$ cat config.mk
export PLATFORM = asap7
export DESIGN_NAME = anton_neopixel_feeder
export DESIGN_NICKNAME = d
export VERILOG_FILES = /design/src/rtl/anton_neopixel_feeder.sv
export SDC_FILE = /design/constraint.sdc
export NUM_CORES = 1
export LEC_CHECK = 0
export ABC_AREA = 1
export BUFFER_PORTS_ARGS = -buffer_cell BUFx2_ASAP7_75t_R
export CAP_MARGIN = 20
export CORE_MARGIN = 1
export CORE_UTILIZATION = 45
export CORNER = BC
export CTS_BUF_LIST = BUFx16f_ASAP7_75t_R
export DETAILED_ROUTE_END_ITERATION = 16
export GPL_ROUTABILITY_DRIVEN = 1
export GPL_TIMING_DRIVEN = 0
export PLACE_DENSITY = 0.62
export SLEW_MARGIN = 40
export SYNTH_ARGS = -nofsm -noshare
export SYNTH_HDL_FRONTEND = slang
export SYNTH_SLANG_ARGS = --single-unit
$ cat constraint.sdc
# times in ps, capacitances in fF
create_clock -name busClk -period 360 [get_ports busClk]
set_clock_uncertainty 10 [all_clocks]
set_input_delay 54 -clock busClk [delete_from_list [all_inputs] [get_ports busClk]]
set_output_delay 54 -clock busClk [all_outputs]
set_load 2 [all_outputs]
$ cat src/rtl/anton_neopixel_feeder.sv
// -----------------------------------------------------------------------------
// anton_neopixel_feeder
//
// Upstream stage of the neopixel module. Takes a valid/ready stream of pixel
// words and turns each one into byte writes on the neopixel register/pixel bus.
// At end of frame it writes the pixel-count limit (reg_max), then pulses
// syncStart so the stream logic renders the frame. A frame only starts while
// the neopixel output is idle, so a frame being streamed is never overwritten.
//
// Handshake: a pixel moves when pixValid && pixReady on a rising busClk edge.
// pixReady is registered, high only in ACCEPT, and does not depend on pixValid.
// The feeder never stalls the bus side: every busWrite is a single-cycle
// strobe with busAddr/busData valid in the same cycle.
//
// Ports:
//   busClk, busReset   clock and synchronous active-high reset
//   pixValid/pixReady  input pixel handshake
//   pixData            {W,R,G,B}, W in bits 31:24
//   pixLast            marks the last pixel of a frame
//   mode32             1 = GRBW (4 bytes/pixel), 0 = GRB (3 bytes/pixel)
//   neoState           neopixel stream busy (outputting or syncing)
//   busAddr/busData    bus write address and data
//   busWrite           one-cycle write strobe
//   syncStart          one-cycle frame-commit pulse
//   frameDone          one-cycle pulse, coincident with syncStart
//   overflow           sticky: pixels dropped in the current or last frame
//   busy               high in every state except WAIT_IDLE
//   dbgState           current FSM state, for observation only
// -----------------------------------------------------------------------------
module anton_neopixel_feeder #(
    parameter int          BUFFER_END  = 8191,
    parameter logic [13:0] MAX_ADDR_LO = 14'h2000,
    parameter logic [13:0] MAX_ADDR_HI = 14'h2001
) (
    input  logic        busClk,
    input  logic        busReset,
    input  logic        pixValid,
    output logic        pixReady,
    input  logic [31:0] pixData,
    input  logic        pixLast,
    input  logic        mode32,
    input  logic        neoState,
    output logic [13:0] busAddr,
    output logic [7:0]  busData,
    output logic        busWrite,
    output logic        syncStart,
    output logic        frameDone,
    output logic        overflow,
    output logic        busy,
    output logic [2:0]  dbgState
);

    // One spare bit so the pointer can sit one past BUFFER_END without wrapping.
    localparam int PW = $clog2(BUFFER_END + 1) + 1;
    localparam logic [PW:0] END_V = (PW + 1)'(BUFFER_END);

    typedef enum logic [2:0] {
        S_WAIT_IDLE = 3'd0,
        S_ACCEPT    = 3'd1,
        S_WRITE     = 3'd2,
        S_MAX_LO    = 3'd3,
        S_MAX_HI    = 3'd4,
        S_SYNC      = 3'd5
    } state_t;

    state_t        r_state;
    logic [PW-1:0] r_ptr;
    logic [12:0]   r_cnt;
    logic          r_mode;
    logic [31:0]   r_data;
    logic          r_last;
    logic [2:0]    r_idx;     // bytes of the current pixel already issued
    logic          r_skip;    // ignore neoState for one cycle after SYNC
    logic          r_pixReady;
    logic [13:0]   r_busAddr;
    logic [7:0]    r_busData;
    logic          r_busWrite;
    logic          r_syncStart;
    logic          r_frameDone;
    logic          r_overflow;
    logic          r_busy;

    logic [2:0]    w_bpp;
    logic [PW:0]   w_last_byte;
    logic          w_fits;
    logic          w_transfer;
    logic [12:0]   w_cnt_inc;
    logic [12:0]   w_max_cur;

    // reg_max holds count-1; a frame with no written pixels reports 0.
    function automatic logic [12:0] max_val(input logic [12:0] c);
        logic [12:0] v;
        v = (c == 13'd0) ? 13'd0 : c - 13'd1;
        return v;
    endfunction

    // Bus byte order is G, R, B, W.
    function automatic logic [7:0] byte_sel(input logic [31:0] d, input logic [1:0] i);
        logic [7:0] v;
        case (i)
            2'd0:    v = d[15:8];
            2'd1:    v = d[23:16];
            2'd2:    v = d[7:0];
            default: v = d[31:24];
        endcase
        return v;
    endfunction

    assign w_bpp       = r_mode ? 3'd4 : 3'd3;
    assign w_last_byte = {1'b0, r_ptr} + (PW + 1)'(w_bpp) - (PW + 1)'(1);
    assign w_fits      = (w_last_byte <= END_V);
    assign w_transfer  = pixValid && r_pixReady;
    assign w_cnt_inc   = r_cnt + 13'd1;
    assign w_max_cur   = max_val(r_cnt);

    always_ff @(posedge busClk) begin
        if (busReset) begin
            r_state     <= S_WAIT_IDLE;
            r_ptr       <= '0;
            r_cnt       <= '0;
            r_mode      <= 1'b0;
            r_data      <= '0;
            r_last      <= 1'b0;
            r_idx       <= '0;
            r_skip      <= 1'b0;
            r_pixReady  <= 1'b0;
            r_busAddr   <= '0;
            r_busData   <= '0;
            r_busWrite  <= 1'b0;
            r_syncStart <= 1'b0;
            r_frameDone <= 1'b0;
            r_overflow  <= 1'b0;
            r_busy      <= 1'b0;
        end else begin
            r_busWrite  <= 1'b0;
            r_syncStart <= 1'b0;
            r_frameDone <= 1'b0;
            case (r_state)
                S_WAIT_IDLE: begin
                    if (r_skip) begin
                        r_skip <= 1'b0;
                    end else if (!neoState) begin
                        r_mode     <= mode32;
                        r_ptr      <= '0;
                        r_cnt      <= '0;
                        r_overflow <= 1'b0;
                        r_busy     <= 1'b1;
                        r_pixReady <= 1'b1;
                        r_state    <= S_ACCEPT;
                    end
                end
                S_ACCEPT: begin
                    if (w_transfer) begin
                        r_data <= pixData;
                        r_last <= pixLast;
                        if (w_fits) begin
                            // First byte (G) goes out while the pixel is latched.
                            r_busWrite <= 1'b1;
                            r_busAddr  <= 14'(r_ptr);
                            r_busData  <= pixData[15:8];
                            r_ptr      <= r_ptr + 1'b1;
                            r_idx      <= 3'd1;
                            r_pixReady <= 1'b0;
                            r_state    <= S_WRITE;
                        end else begin
                            // Pixel does not fit completely: drop it whole.
                            r_overflow <= 1'b1;
                            if (pixLast) begin
                                r_pixReady <= 1'b0;
                                r_busWrite <= 1'b1;
                                r_busAddr  <= MAX_ADDR_LO;
                                r_busData  <= w_max_cur[7:0];
                                r_state    <= S_MAX_LO;
                            end
                        end
                    end
                end
                S_WRITE: begin
                    if (r_idx == w_bpp) begin
                        // Final byte is on the bus this cycle.
                        r_cnt <= w_cnt_inc;
                        if (r_last) begin
                            // (cnt+1)-1 == cnt, so the old count is reg_max.
                            r_busWrite <= 1'b1;
                            r_busAddr  <= MAX_ADDR_LO;
                            r_busData  <= r_cnt[7:0];
                            r_state    <= S_MAX_LO;
                        end else begin
                            r_pixReady <= 1'b1;
                            r_state    <= S_ACCEPT;
                        end
                    end else begin
                        r_busWrite <= 1'b1;
                        r_busAddr  <= 14'(r_ptr);
                        r_busData  <= byte_sel(r_data, r_idx[1:0]);
                        r_ptr      <= r_ptr + 1'b1;
                        r_idx      <= r_idx + 3'd1;
                    end
                end
                S_MAX_LO: begin
                    r_busWrite <= 1'b1;
                    r_busAddr  <= MAX_ADDR_HI;
                    r_busData  <= {3'b000, w_max_cur[12:8]};
                    r_state    <= S_MAX_HI;
                end
                S_MAX_HI: begin
                    r_syncStart <= 1'b1;
                    r_frameDone <= 1'b1;
                    r_state     <= S_SYNC;
                end
                S_SYNC: begin
                    r_busy  <= 1'b0;
                    r_skip  <= 1'b1;
                    r_state <= S_WAIT_IDLE;
                end
                default: begin
                    r_state <= S_WAIT_IDLE;
                end
            endcase
        end
    end

    assign pixReady  = r_pixReady;
    assign busAddr   = r_busAddr;
    assign busData   = r_busData;
    assign busWrite  = r_busWrite;
    assign syncStart = r_syncStart;
    assign frameDone = r_frameDone;
    assign overflow  = r_overflow;
    assign busy      = r_busy;
    assign dbgState  = r_state;

endmodule

==> PnR_summary.wiki, run 1 <==
{| class="wikitable"
! Metric !! Value
|-
| DRT M2 WL || ~850 um
|-
| Required time at the worst-slack endpoint || roughly 380 ps
|-
| Final setup violation count || 0
|-
| Setup WS pre-CTS || slightly above 60 ps
|-
| Clock sink total || 95
|-
| Total Die Area || 254.5 sq um
|-
| Global-route wire length before repair || between 3000 and 4000 um
|-
| Total number of nets in the final design || about 850
|-
| Minimum hold slack || ~27 ps
|-
| Die Y || ~16 um
|-
| Final hold violation count || 0
|-
| Area Growth Syn to Fin || 13.27%
|-
| Total routed wirelength || approximately 2000 um
|-
| RSZ-0062 raised after global routing || no
|-
| Wire length on M4 || roughly 150 um
|-
| Peak ir drop on the vdd network || ~7.2 mV
|-
| Number of standard cells after synthesis || roughly 730
|-
| Arrival time worst endpoint || approximately 320 ps
|-
| Quantity of hold-fixing buffers added after cts || 0
|-
| Post-synthesis area per instance || about 0.12 sq um
|-
| Clock latency at the later pin of the worst-skew pair || about 39 ps
|-
| Number of buffers inserted to repair setup after CTS || 0
|-
| Number of antenna cells inserted || 0
|-
| Cells resized by post-CTS repair || 0
|-
| Total Negative Setup Slacks || 0 ps
|-
| Number of max-capacitance violations reported || 0
|-
| Core ar. || approximately 190 sq um
|-
| Count of warnings emitted by yosys || 1
|-
| Grt total ovfl || 0
|-
| Fin crit period || a little over 300 ps
|-
| Fmax || around 3300 MHz
|-
| GRT Total Usage || 0.09899
|-
| Clock root buffer || BUFx16f
|-
| Final clock period utilization by the worst path || 0.8380
|-
| Post-synth top area share || 0.3162
|-
| Delay of the slowest critical-path stage || between 50 and 60 ps
|-
| Worst setup EP type || flop
|-
| Cts bufs inserted || 9
|-
| Remaining antenna violation count || 0
|-
| Fraction of final layout cells sized beyond drive strength 1 || 0.3178
|-
| Lkg Pwr || ~64 nW
|-
| Largest net degree at the start of global routing || 17
|-
| CTS tree || built
|-
| DRC || 0
|-
| Pre-antenna DRT Iters || 5
|-
| Leading post-synthesis cells by cell area || DFFHQNx1 (32%), OAI21x1 (6.3%), NOR2x1 (6.2%)
|-
| Number of fillers in the final layout || about 1.0k
|-
| Post-DP HPWL || 1581 um
|-
| Worst setup SP type || flop
|-
| Iteration-0 DRC count of the detailed router || between 150 and 200
|-
| M3 routed wirelength || 960 um
|-
| Final weighted congestion in routability-driven placement || 0.5657
|-
| Library cell contributing the largest single delay on the critical path || DFFHQNx1
|-
| Buffers from clock root to sink, at most || 2
|-
| Count of buffer and inverter cells on the critical path || 6
|-
| Max-slew violation count || 0
|-
| Sequential standard cell area || roughly 28 sq um
|-
| Pin slew with the least headroom to its limit || 57.28 ps
|-
| Via count normalized by instance count || 7.118
|-
| Proportion of synthesized chip area in sequential cells || 0.3162
|-
| Count of buffers from port buffering || a little under 70
|-
| Multi-input gate area in the final layout || roughly 50 sq um
|-
| Synthesized area || ~90 sq um
|-
| Largest fanout on the critical path || 10
|-
| Worst Setup Slack, final || a little under 60 ps
|-
| Vias in the first global route || a little over 6k
|-
| Pwr per Cell Area || about 22000 nW/um^2
|-
| Chip width || about 16 um
|-
| Cell type with the largest total area after synthesis || DFFHQNx1
|-
| Initial cell density of the core || 0.4584
|-
| Synthesized flop and latch total || between 90 and 100
|-
| Reg clk slew, reported paths || 10 ps
|-
| Post-detailed-route wirelength per cell || around 2.2 um
|-
| Number of placement rows || 51
|-
| CP Cell Sequence || INVx2 -> AND3x1 -> BUFx3 -> INVx4 -> OR2x2 -> BUFx3 -> INVx2 -> AO21x1 -> AOI21x1 -> BUFx4f -> OAI21x1 -> AOI21x1
|-
| # H-tree levels || 3
|-
| Synth Net Count || 772
|-
| Synth unique cells || 36
|-
| Vias || ~6.5k
|-
| I/O pin count || about 70
|-
| CP delay by family, top || buffers and inverters
|-
| Relative max-transition margin || 0.8210
|-
| Worst hold path class || in -> reg
|-
| Run status || completed
|-
| Critical Setup Path Class || reg -> reg
|}
[cell type report]
type                            count  area share
Clock inverter                      7    0.008082
Sequential cell                    95      0.2792
Multi-Input combinational cell    470      0.5035
Clock buffer                        9     0.02910
Timing Repair Buffer               68     0.04996
Inverter                          120     0.05496
Buffer                             49     0.04526
Tap cell                          102     0.02998
[layout by cell type (no fill, tap or decap), types with 3 or more instances in the layout]
cell,instances
NOR2x1,62
AND2x2,29
NOR3x1,5
DFFHQNx1,95
NOR2x2,5
OAI21x1,47
BUFx3,4
AO21x1,54
NAND3x1,11
BUFx6f,5
INVx1,110
BUFx16f,9
OAI22x1,6
INVx3,4
INVx2,9
OR5x1,24
OA21x2,24
XOR2x2,14
BUFx2,100
NAND2x1,54
AO22x1,4
NAND2x2,6
OR4x1,3
AOI21x1,45
OA211x2,31
AND3x1,30
BUFx4f,7
OA22x2,5
[cells by family after synthesis]
| logic type | synth area share |
|---|---|
| xor gates and xnor gates | 0.02563 |
| and+or+nand+nor | 0.2620 |
| buffers and inverters | 0.1135 |
| DFF | 0.3162 |
| AOI/OAI and AO/OA | 0.2826 |
[power by group]
| part | switching, W | total, W | leakage, nW | internal, W |
|---|---|---|---|---|
| logic | 0.000713 | 0.00115 | 45.0 | 0.000441 |
| registers | 0.0000420 | 0.000581 | 15.6 | 0.000539 |
| clock network | 0.000179 | 0.000418 | 3.37 | 0.000239 |
[layer usage]
metal / global-route usage / vias to the layer above / part of all wire
M1: - / 2600 / -
M2: 0.2392 / 3536 / 0.42
M3: 0.1948 / 349 / 0.48
M4: 0.02272 / 64 / 0.076
M5: 0.02408 / 0 / 0.029
M6: 0 / 0 / 0
M7: 0 / - / 0
[tightest hold or removal path: cells and delay by family]
family                 cells  cell delay (ps)
AOI/OAI and AO/OA          1               12
buffers and inverters      1               13
and+or+nand+nor            1                6
[synthesized netlist by cell type]
cell type	number
AND2x2	29
AND3x1	30
AO21x1	54
AO22x1	4
AO32x1	2
AOI211x1	1
AOI21x1	45
AOI221x1	2
AOI22x1	2
BUFx12f	1
BUFx2	32
BUFx3	4
BUFx4f	7
BUFx6f	5
DFFHQNx1	95
INVx1	110
INVx2	7
INVx3	2
INVx4	1
NAND2x1	54
NAND2x2	6
NAND3x1	11
NOR2x1	62
NOR2x2	5
NOR3x1	5
OA211x2	31
OA21x2	24
OA22x2	5
OAI21x1	47
OAI22x1	6
OR2x2	2
OR3x1	1
OR3x2	1
OR4x1	3
OR5x1	24
XOR2x2	14
[state kept, by name, summed over array words and instances, names as in the netlist, 3 cells and up]
name      count
busAddr      14
r_cnt        13
busData       8
dbgState      3
r_data       32
r_ptr        14
r_idx         3
[path summary, 6_finish.rpt]
kind / from / end / slack, ps / cells after the start
worst min-delay path: busReset / busAddr[13]$_SDFFE_PP0P_ / 27 / 3
worst min register to register: overflow$_SDFFE_PP0P_ / overflow$_SDFFE_PP0P_ / 30 / 1
worst max-delay path: dbgState[1]$_SDFFE_PP0P_ / busData[6]$_SDFFE_PP0P_ / 58 / 12
worst max register to register: dbgState[1]$_SDFFE_PP0P_ / busData[6]$_SDFFE_PP0P_ / 58 / 12
[per-stage QoR]
stage	util	cell area, sq um	cells	power [W]
global route	0.5192	99.22	920	0.002221
detailed placement	0.4999	95.53	904	0.001748
global placement	0.4999	95.53	904	0.001740
finish	0.5192	99.22	920	0.002153
floorplan	-	87.60	734	0.001564
CTS	0.5192	99.22	920	0.002161
(Power assumes the default switching activity.)
==> run 2: changes to the inputs <==
--- a/config.mk
+++ b/config.mk
@@ -5,7 +5,7 @@
 export SDC_FILE = /design/constraint.sdc
 export NUM_CORES = 1
 export LEC_CHECK = 0
-export ABC_AREA = 1
+export ABC_AREA = 0
 export BUFFER_PORTS_ARGS = -buffer_cell BUFx2_ASAP7_75t_R
 export CAP_MARGIN = 20
 export CORE_MARGIN = 1
@@ -15,7 +15,7 @@
 export DETAILED_ROUTE_END_ITERATION = 16
 export GPL_ROUTABILITY_DRIVEN = 1
 export GPL_TIMING_DRIVEN = 0
-export PLACE_DENSITY = 0.62
+export PLACE_DENSITY = 0.65
 export SLEW_MARGIN = 40
 export SYNTH_ARGS = -nofsm -noshare
 export SYNTH_HDL_FRONTEND = slang
==> constraint.sdc (replaced) <==
# times in ps, capacitances in fF
create_clock -name busClk -period 250 [get_ports busClk]
set_clock_uncertainty 10 [all_clocks]
set_input_delay 37.5 -clock busClk [delete_from_list [all_inputs] [get_ports busClk]]
set_output_delay 37.5 -clock busClk [all_outputs]
set_load 2 [all_outputs]
==> PnR_summary.wiki, run 2 <==
{| class="wikitable"
! Metric !! Value
|-
| Non-Filler Cell Area, Final || 92.42 sq um (-6.8%)
|-
| GRT Total Usage || 0.09342 (-0.005571)
|-
| Count of warnings emitted by yosys || 1 (unchanged)
|-
| Pre-antenna DRT Iters || 4 (-1)
|-
| Vias || 5978 (-8.7%)
|-
| Total number of nets in the final design || 761 (-11%)
|-
| Total Die Area || 225.9 sq um (-11%)
|-
| Post-detailed-route wirelength per cell || 2.100 um (-4.3%)
|-
| CTS tree || built
|-
| Relative max-transition margin || 0.7630 (-0.05806)
|-
| Post-DP HPWL || 1248 um (-21%)
|-
| Cell type with the largest total area after synthesis || DFFHQNx1
|-
| Largest fanout on the critical path || 8 (-2)
|-
| Proportion of synthesized chip area in sequential cells || 0.3625 (+0.04628)
|-
| Area Growth Syn to Fin || 20.95%
|-
| Placed instance count || 768 (-15%)
|-
| Number of fillers in the final layout || 879 (-15%)
|-
| Register ranked first by flip-flop count || r_data
|-
| Via count normalized by instance count || 7.273 (+2.2%)
|-
| Number of instances on the worst hold path || 2 (-1)
|-
| Pwr per Cell Area || 23720 nW/um^2 (+9.3%)
|-
| Fraction of final layout cells sized beyond drive strength 1 || 0.4547 (+0.1368)
|-
| Required time at the worst-slack endpoint || 270 ps (-108 ps)
|-
| Total routed wirelength || 1726 um (-15%)
|-
| Reg clk slew, reported paths || 11 ps (about the same)
|-
| Initial cell density of the core || 0.4646 (+0.006247)
|-
| Clock sink total || 95 (unchanged)
|-
| Commonest non-fill, non-tap cells in the layout || BUFx2 (95), DFFHQNx1 (93), INVx1 (69), NAND2x1 (55), OA211x2 (48)
|-
| Leading post-synthesis cells by cell area || DFFHQNx1 (36%), OA211x2 (7.3%), NAND2x1 (6.4%)
|-
| Core ar. || 164.5 sq um (-14%)
|-
| Worst Setup Slack, final || -11.88 ps (-70.20 ps)
|-
| Clock root buffer || BUFx16f
|-
| Fin crit period || 261.9 ps (-39.80 ps)
|-
| Worst hold path class || in -> reg
|-
| Final setup violation count || 21 (+21)
|-
| Final clock period utilization by the worst path || 1.048 (+0.2095)
|-
| Count of non-filler cells in the finished layout || 822 (-11%)
|-
| Critical Setup Path Class || reg -> reg
|-
| Grt total ovfl || 0 (unchanged)
|-
| Post-synth top area share || 0.3625 (+0.04628)
|-
| DRC || 0 (unchanged)
|-
| Synth unique cells || 39 (+8.3%)
|-
| Vias in the first global route || 5428 (-11%)
|-
| Run status || finished, violations left
|-
| # H-tree levels || 3 (unchanged)
|-
| Top cells by instance count after synthesis || DFFHQNx1 (95), INVx1 (69), NAND2x1 (56)
|-
| Clock latency at the later pin of the worst-skew pair || 40 ps (about the same)
|-
| I/O pin count || 69 (unchanged)
|-
| Largest net degree at the start of global routing || 17 (unchanged)
|-
| Remaining antenna violation count || 0 (unchanged)
|-
| Number of placement rows || 47 (-7.8%)
|-
| Violations in the final reports || negative setup slack
|-
| Most frequent cell after synthesis || DFFHQNx1
|-
| Quantity of hold-fixing buffers added after cts || 0 (unchanged)
|-
| Synth Net Count || 644 (-17%)
|-
| Share of synthesized flip-flops with an asynchronous set or reset || 0 (unchanged)
|-
| Count of buffers from port buffering || 68 (unchanged)
|-
| Commonest non-fill, non-tap cell in the layout || BUFx2
|-
| Post-synth top flop || DFFHQNx1
|-
| Chip width || 15.03 um (-5.8%)
|-
| Lkg Pwr || 66.87 nW (+4.5%)
|-
| Placement Cell Area || 84.26 sq um (-12%)
|-
| Final weighted congestion in routability-driven placement || 0.5531 (-2.2%)
|-
| Final hold violation count || 0 (unchanged)
|-
| Buffers from clock root to sink, at most || 2 (unchanged)
|-
| Worst setup EP type || flop
|-
| Number of antenna cells inserted || 0 (unchanged)
|-
| Number of standard cells after synthesis || 606 (-17%)
|-
| Iteration-0 DRC count of the detailed router || 109 (-34%)
|-
| Worst setup SP type || flop
|-
| Minimum hold slack || 8.042 ps (-18.59 ps)
|-
| Arrival time worst endpoint || 282 ps (-38 ps)
|-
| RSZ-0062 raised after global routing || yes
|-
| Die Y || 15.03 um (-5.8%)
|-
| Global-route wire length before repair || 2734 um (-12%)
|-
| Depth of the most critical reg-to-reg path || 11 (-1)
|-
| Cts bufs inserted || 9 (unchanged)
|-
| Fmax || 3819 MHz (+15%)
|-
| Synthesized area || 76.41 sq um (-13%)
|-
| Pin slew with the least headroom to its limit || 75.85 ps (+18.58 ps)
|-
| Peak ir drop on the vdd network || 7.069 mV (-1.3%)
|-
| Post-synthesis area per instance || 0.1261 sq um (+5.7%)
|-
| Number of max-capacitance violations reported || 0 (unchanged)
|-
| Max-slew violation count || 0 (unchanged)
|-
| Synthesized flop and latch total || 95 (unchanged)
|-
| Max reg flops || 32 (unchanged)
|}
## run 2: layer usage
layer,global-route usage,vias to the layer above,wire (um)
M1,-,2335,-
M2,0.2267,3290,708
M3,0.1814,317,827
M4,0.02453,36,155
M5,0.02172,0,35
M6,0,0,0
M7,0,-,0
## run 2: repair_timing
item,in CTS,in global routing
endpoints found under the setup margin,36,37
pin swaps,22,14
cloned,1,1
setup buffers,22,14
resized for setup,21,11
## run 2: path summary, 6_finish.rpt
| kind | startpoint | endpoint | slack (ps) |
|---|---|---|---|
| hold / removal | pixData[2] | r_data[2]$_SDFFE_PP0P_ | 8 |
| setup / recovery | r_ptr[5]$_SDFFE_PP0P_ | busData[3]$_SDFFE_PP0P_ | -12 |
| setup reg to reg | r_ptr[5]$_SDFFE_PP0P_ | busData[3]$_SDFFE_PP0P_ | -12 |
| hold reg to reg | busAddr[3]$_SDFFE_PP0P_ | busAddr[3]$_SDFFE_PP0P_ | 25 |
## run 2: where the power goes
part           internal [W]  total (W)  leakage, nW  switching [W]
sequential         0.000713   0.000759         15.7      0.0000461
clock              0.000343   0.000598         3.36       0.000255
combinational      0.000390   0.000835         47.8       0.000446
## run 2: cell type report
| type | instances | area (sq um) | area share |
|---|---|---|---|
| multi-input combinational | 391 | 41.92 | 0.4535 |
| sequential | 95 | 27.73 | 0.3000 |
| timing repair buffer | 106 | 8.515 | 0.09213 |
| buffer | 51 | 4.826 | 0.05222 |
| inverter | 69 | 3.018 | 0.03265 |
| clock buffer | 9 | 2.887 | 0.03124 |
| tap | 94 | 2.741 | 0.02966 |
| clock inverter | 7 | 0.7873 | 0.008519 |
## run 2: cells by family after synthesis
logic type,after synthesis,share of synthesized area
flip-flops,95,0.3625
AND/OR/NAND/NOR,188,0.2274
AO/OA/AOI/OAI,192,0.2929
buffers and inverters,120,0.09407
XOR/XNOR,11,0.02309
## run 2: critical path, cell delays in order (launching register included)
cell      delay [ps]
DFFHQNx1          37
BUFx6f            16
OR4x1             30
BUFx3             17
OAI21x1            6
AO32x1            24
AOI21x1           21
BUFx3             20
AOI211x1          12
BUFx6f            17
AO221x1           20
OA21x2            17
## run 2: stage by stage
| step | TNS, ps | total power (W) | util | setup WS (ps) |
|---|---|---|---|---|
| floorplan | -0.01933 | 0.001403 | - | -0.01933 |
| global placement | -512.7 | 0.001546 | 0.5123 | -24.91 |
| detailed placement | -553.0 | 0.001549 | 0.5123 | -25.33 |
| CTS | -79.36 | 0.002163 | 0.5515 | -6.949 |
| global route | -313.7 | 0.002254 | 0.5620 | -16.91 |
| finish | -145.8 | 0.002192 | 0.5620 | -11.88 |
==> run 3: changes to the inputs <==
--- a/config.mk
+++ b/config.mk
@@ -15,7 +15,7 @@
 export DETAILED_ROUTE_END_ITERATION = 16
 export GPL_ROUTABILITY_DRIVEN = 1
 export GPL_TIMING_DRIVEN = 0
-export PLACE_DENSITY = 0.65
+export PLACE_DENSITY = 0.63
 export SLEW_MARGIN = 40
 export SYNTH_ARGS = -nofsm -noshare
 export SYNTH_HDL_FRONTEND = slang
==> constraint.sdc (replaced) <==
# times in ps, capacitances in fF
create_clock -name busClk -period 270 [get_ports busClk]
set_clock_uncertainty 10 [all_clocks]
set_input_delay 40.5 -clock busClk [delete_from_list [all_inputs] [get_ports busClk]]
set_output_delay 40.5 -clock busClk [all_outputs]
set_load 2 [all_outputs]
==> PnR_summary.wiki, run 3 (synthesis results as in run 2) <==
{| class="wikitable"
! Metric !! Value
|-
| Initial cell density of the core || 0.4646 (unchanged)
|-
| Power after layout || 0.001993 W (-9.1%)
|-
| Worst R2R End || r_cnt[12]$_SDFFE_PP0P_
|-
| Final hold violation count || 0 (unchanged)
|-
| Core ar. || 164.5 sq um (unchanged)
|-
| Worst setup SP type || flop
|-
| Number of max-capacitance violations reported || 0 (unchanged)
|-
| Clock root buffer || BUFx16f
|-
| Die Y || 15.03 um (unchanged)
|-
| Worst Hold Endpoint || r_data[18]$_SDFFE_PP0P_
|-
| Fmax || 3811 MHz (-0.21%)
|-
| Arrival time worst endpoint || 278 ps (-5 ps)
|-
| Remaining antenna violation count || 0 (unchanged)
|-
| Chip width || 15.03 um (unchanged)
|-
| Vias || 5779 (-3.3%)
|-
| Quantity of hold-fixing buffers added after cts || 0 (unchanged)
|-
| Count of non-filler cells in the finished layout || 788 (-4.1%)
|-
| Required time at the worst-slack endpoint || 285 ps (+15 ps)
|-
| Commonest non-fill, non-tap cell in the layout || BUFx2
|-
| Total routed wirelength || 1653 um (-4.2%)
|-
| Count of buffers from port buffering || 68 (unchanged)
|-
| Setup slack on the worst flop-to-flop path || 8 ps (+19 ps)
|-
| Clock latency at the later pin of the worst-skew pair || 39 ps (about the same)
|-
| Number of instances on the worst hold path || 2 (unchanged)
|-
| Fin crit period || 262.4 ps (+0.5484 ps)
|-
| Cts bufs inserted || 9 (unchanged)
|-
| Clock sink total || 95 (unchanged)
|-
| Grt total ovfl || 0 (unchanged)
|-
| Vias in the first global route || 5249 (-3.3%)
|-
| Pwr per Cell Area || 22600 nW/um^2 (-4.7%)
|-
| Buffers from clock root to sink, at most || 2 (unchanged)
|-
| Area Growth Syn to Fin || 15.42%
|-
| Post-Route Utilization || 0.5363 (-0.02571)
|-
| Placement Cell Area || 84.11 sq um (-0.17%)
|-
| Via count normalized by instance count || 7.334 (+0.84%)
|-
| Total Die Area || 225.9 sq um (unchanged)
|-
| Number of antenna cells inserted || 0 (unchanged)
|-
| Placed instance count || 768 (unchanged)
|-
| Depth of the most critical reg-to-reg path || 6 (-5)
|-
| Largest net degree at the start of global routing || 15 (-2)
|-
| Max reg flops || 32 (unchanged)
|-
| CTS tree || built
|-
| Non-Filler Cell Area, Final || 88.19 sq um (-4.6%)
|-
| Final weighted congestion in routability-driven placement || 0.5476 (-0.99%)
|-
| Worst setup EP type || flop
|-
| Pre-antenna DRT Iters || 4 (unchanged)
|-
| Critical Setup Path Class || reg -> reg
|-
| Final setup violation count || 0 (-100%)
|-
| Final clock period utilization by the worst path || 0.9720 (-0.07556)
|-
| Fraction of final layout cells sized beyond drive strength 1 || 0.4164 (-0.03824)
|-
| Run status || completed
|-
| GRT Total Usage || 0.08921 (-0.004211)
|-
| Register ranked first by flip-flop count || r_data
|-
| Worst hold path class || in -> reg
|-
| Global-route wire length before repair || 2606 um (-4.7%)
|-
| Peak ir drop on the vdd network || 6.197 mV (-12%)
|-
| Worst hold start || pixData[18]
|-
| Relative max-transition margin || 0.7601 (-0.002819)
|-
| Iteration-0 DRC count of the detailed router || 117 (+7.3%)
|-
| # H-tree levels || 3 (unchanged)
|-
| DRC || 0 (unchanged)
|-
| Max-slew violation count || 0 (unchanged)
|-
| Largest fanout on the critical path || 6 (-2)
|-
| CP Cell Sequence || OR4x2 -> OR4x2 -> OR3x2 -> OR3x2 -> OR4x1 -> AOI21x1
|-
| Commonest non-fill, non-tap cells in the layout || BUFx2 (102), DFFHQNx1 (94), INVx1 (72), NAND2x1 (56), OA211x2 (48)
|-
| Number of placement rows || 47 (unchanged)
|-
| I/O pin count || 69 (unchanged)
|-
| Delay of the slowest critical-path stage || 52 ps (+14 ps)
|-
| Pin slew with the least headroom to its limit || 76.76 ps (+0.9018 ps)
|-
| Reg clk slew, reported paths || 11 ps (about the same)
|-
| Lkg Pwr || 60.30 nW (-9.8%)
|-
| Total number of nets in the final design || 727 (-4.5%)
|-
| Beginning of the worst register-to-register path || r_cnt[3]$_SDFFE_PP0P_
|-
| Post-detailed-route wirelength per cell || 2.098 um (about the same)
|-
| Library cell contributing the largest single delay on the critical path || DFFHQNx2
|-
| Post-DP HPWL || 1260 um (+0.95%)
|}
==> run 3: layout make-up <==
| cell class | instances | area (sq um) |
|---|---|---|
| Inverter | 69 | 3.018 |
| Clock inverter | 6 | 0.3208 |
| Multi-Input combinational cell | 391 | 41.60 |
| Clock buffer | 10 | 3.208 |
| Tap cell | 94 | 2.741 |
| Buffer | 51 | 4.287 |
| Timing Repair Buffer | 72 | 5.307 |
| Fill cell | 894 | 76.27 |
| Sequential cell | 95 | 27.72 |
==> run 3: per-layer routing <==
metal | wire length (um) | vias to the layer above | global-route usage
M5 | 39 | 0 | 0.02443
M3 | 763 | 346 | 0.1689
M1 | - | 2267 | -
M7 | 0 | - | 0
M6 | 0 | 0 | 0
M2 | 692 | 3123 | 0.2181
M4 | 158 | 43 | 0.02383
==> run 3: worst max-delay path: cells and delay by family, from the launching register on <==
family | cells | cell delay, ps
flip-flops | 1 | 52
AND/OR/NAND/NOR | 5 | 177
AO/OA/AOI/OAI | 1 | 9
==> run 3: power breakdown <==
group	switching (W)	internal [W]	total [W]
registers	0.0000405	0.000661	0.000701
clock network	0.000219	0.000342	0.000561
logic	0.000405	0.000326	0.000731
==> run 3: worst max path at each step <==
stage                        startpoint                        to  cells past startpoint
6_report          r_cnt[3]$_SDFFE_PP0P_    r_cnt[12]$_SDFFE_PP0P_                      6
5_1_grt           r_ptr[9]$_SDFFE_PP0P_  busAddr[11]$_SDFFE_PP0P_                      9
3_3_place_gp      r_idx[1]$_SDFFE_PP0P_     r_ptr[8]$_SDFFE_PP0P_                      9
3_5_place_dp   dbgState[2]$_SDFFE_PP0P_     r_ptr[8]$_SDFFE_PP0P_                      8
2_1_floorplan     r_ptr[5]$_SDFFE_PP0P_     r_ptr[8]$_SDFFE_PP0P_                      9
4_1_cts           r_ptr[5]$_SDFFE_PP0P_  busAddr[12]$_SDFFE_PP0P_                      9
==> run 3: repair_timing <==
action / CTS / global route
setup endpoints to repair: 8 / 23
gates resized for setup: 4 / 5
pin swaps: 1 / 3
endpoints found under the hold margin: 0 / 0
setup buffers: 1 / 3
==> run 3: per-stage QoR <==
step                      setup WS (ps)  hold WS (ps)  setup TNS (ps)
final                             7.573         11.30               0
after global routing            -0.5980         10.13         -0.5980
after detailed placement         -8.007         25.50          -30.69
after CTS                         3.189         10.10               0
after global placement           -6.207         25.21          -24.06
after floorplan                   11.61         24.39               0
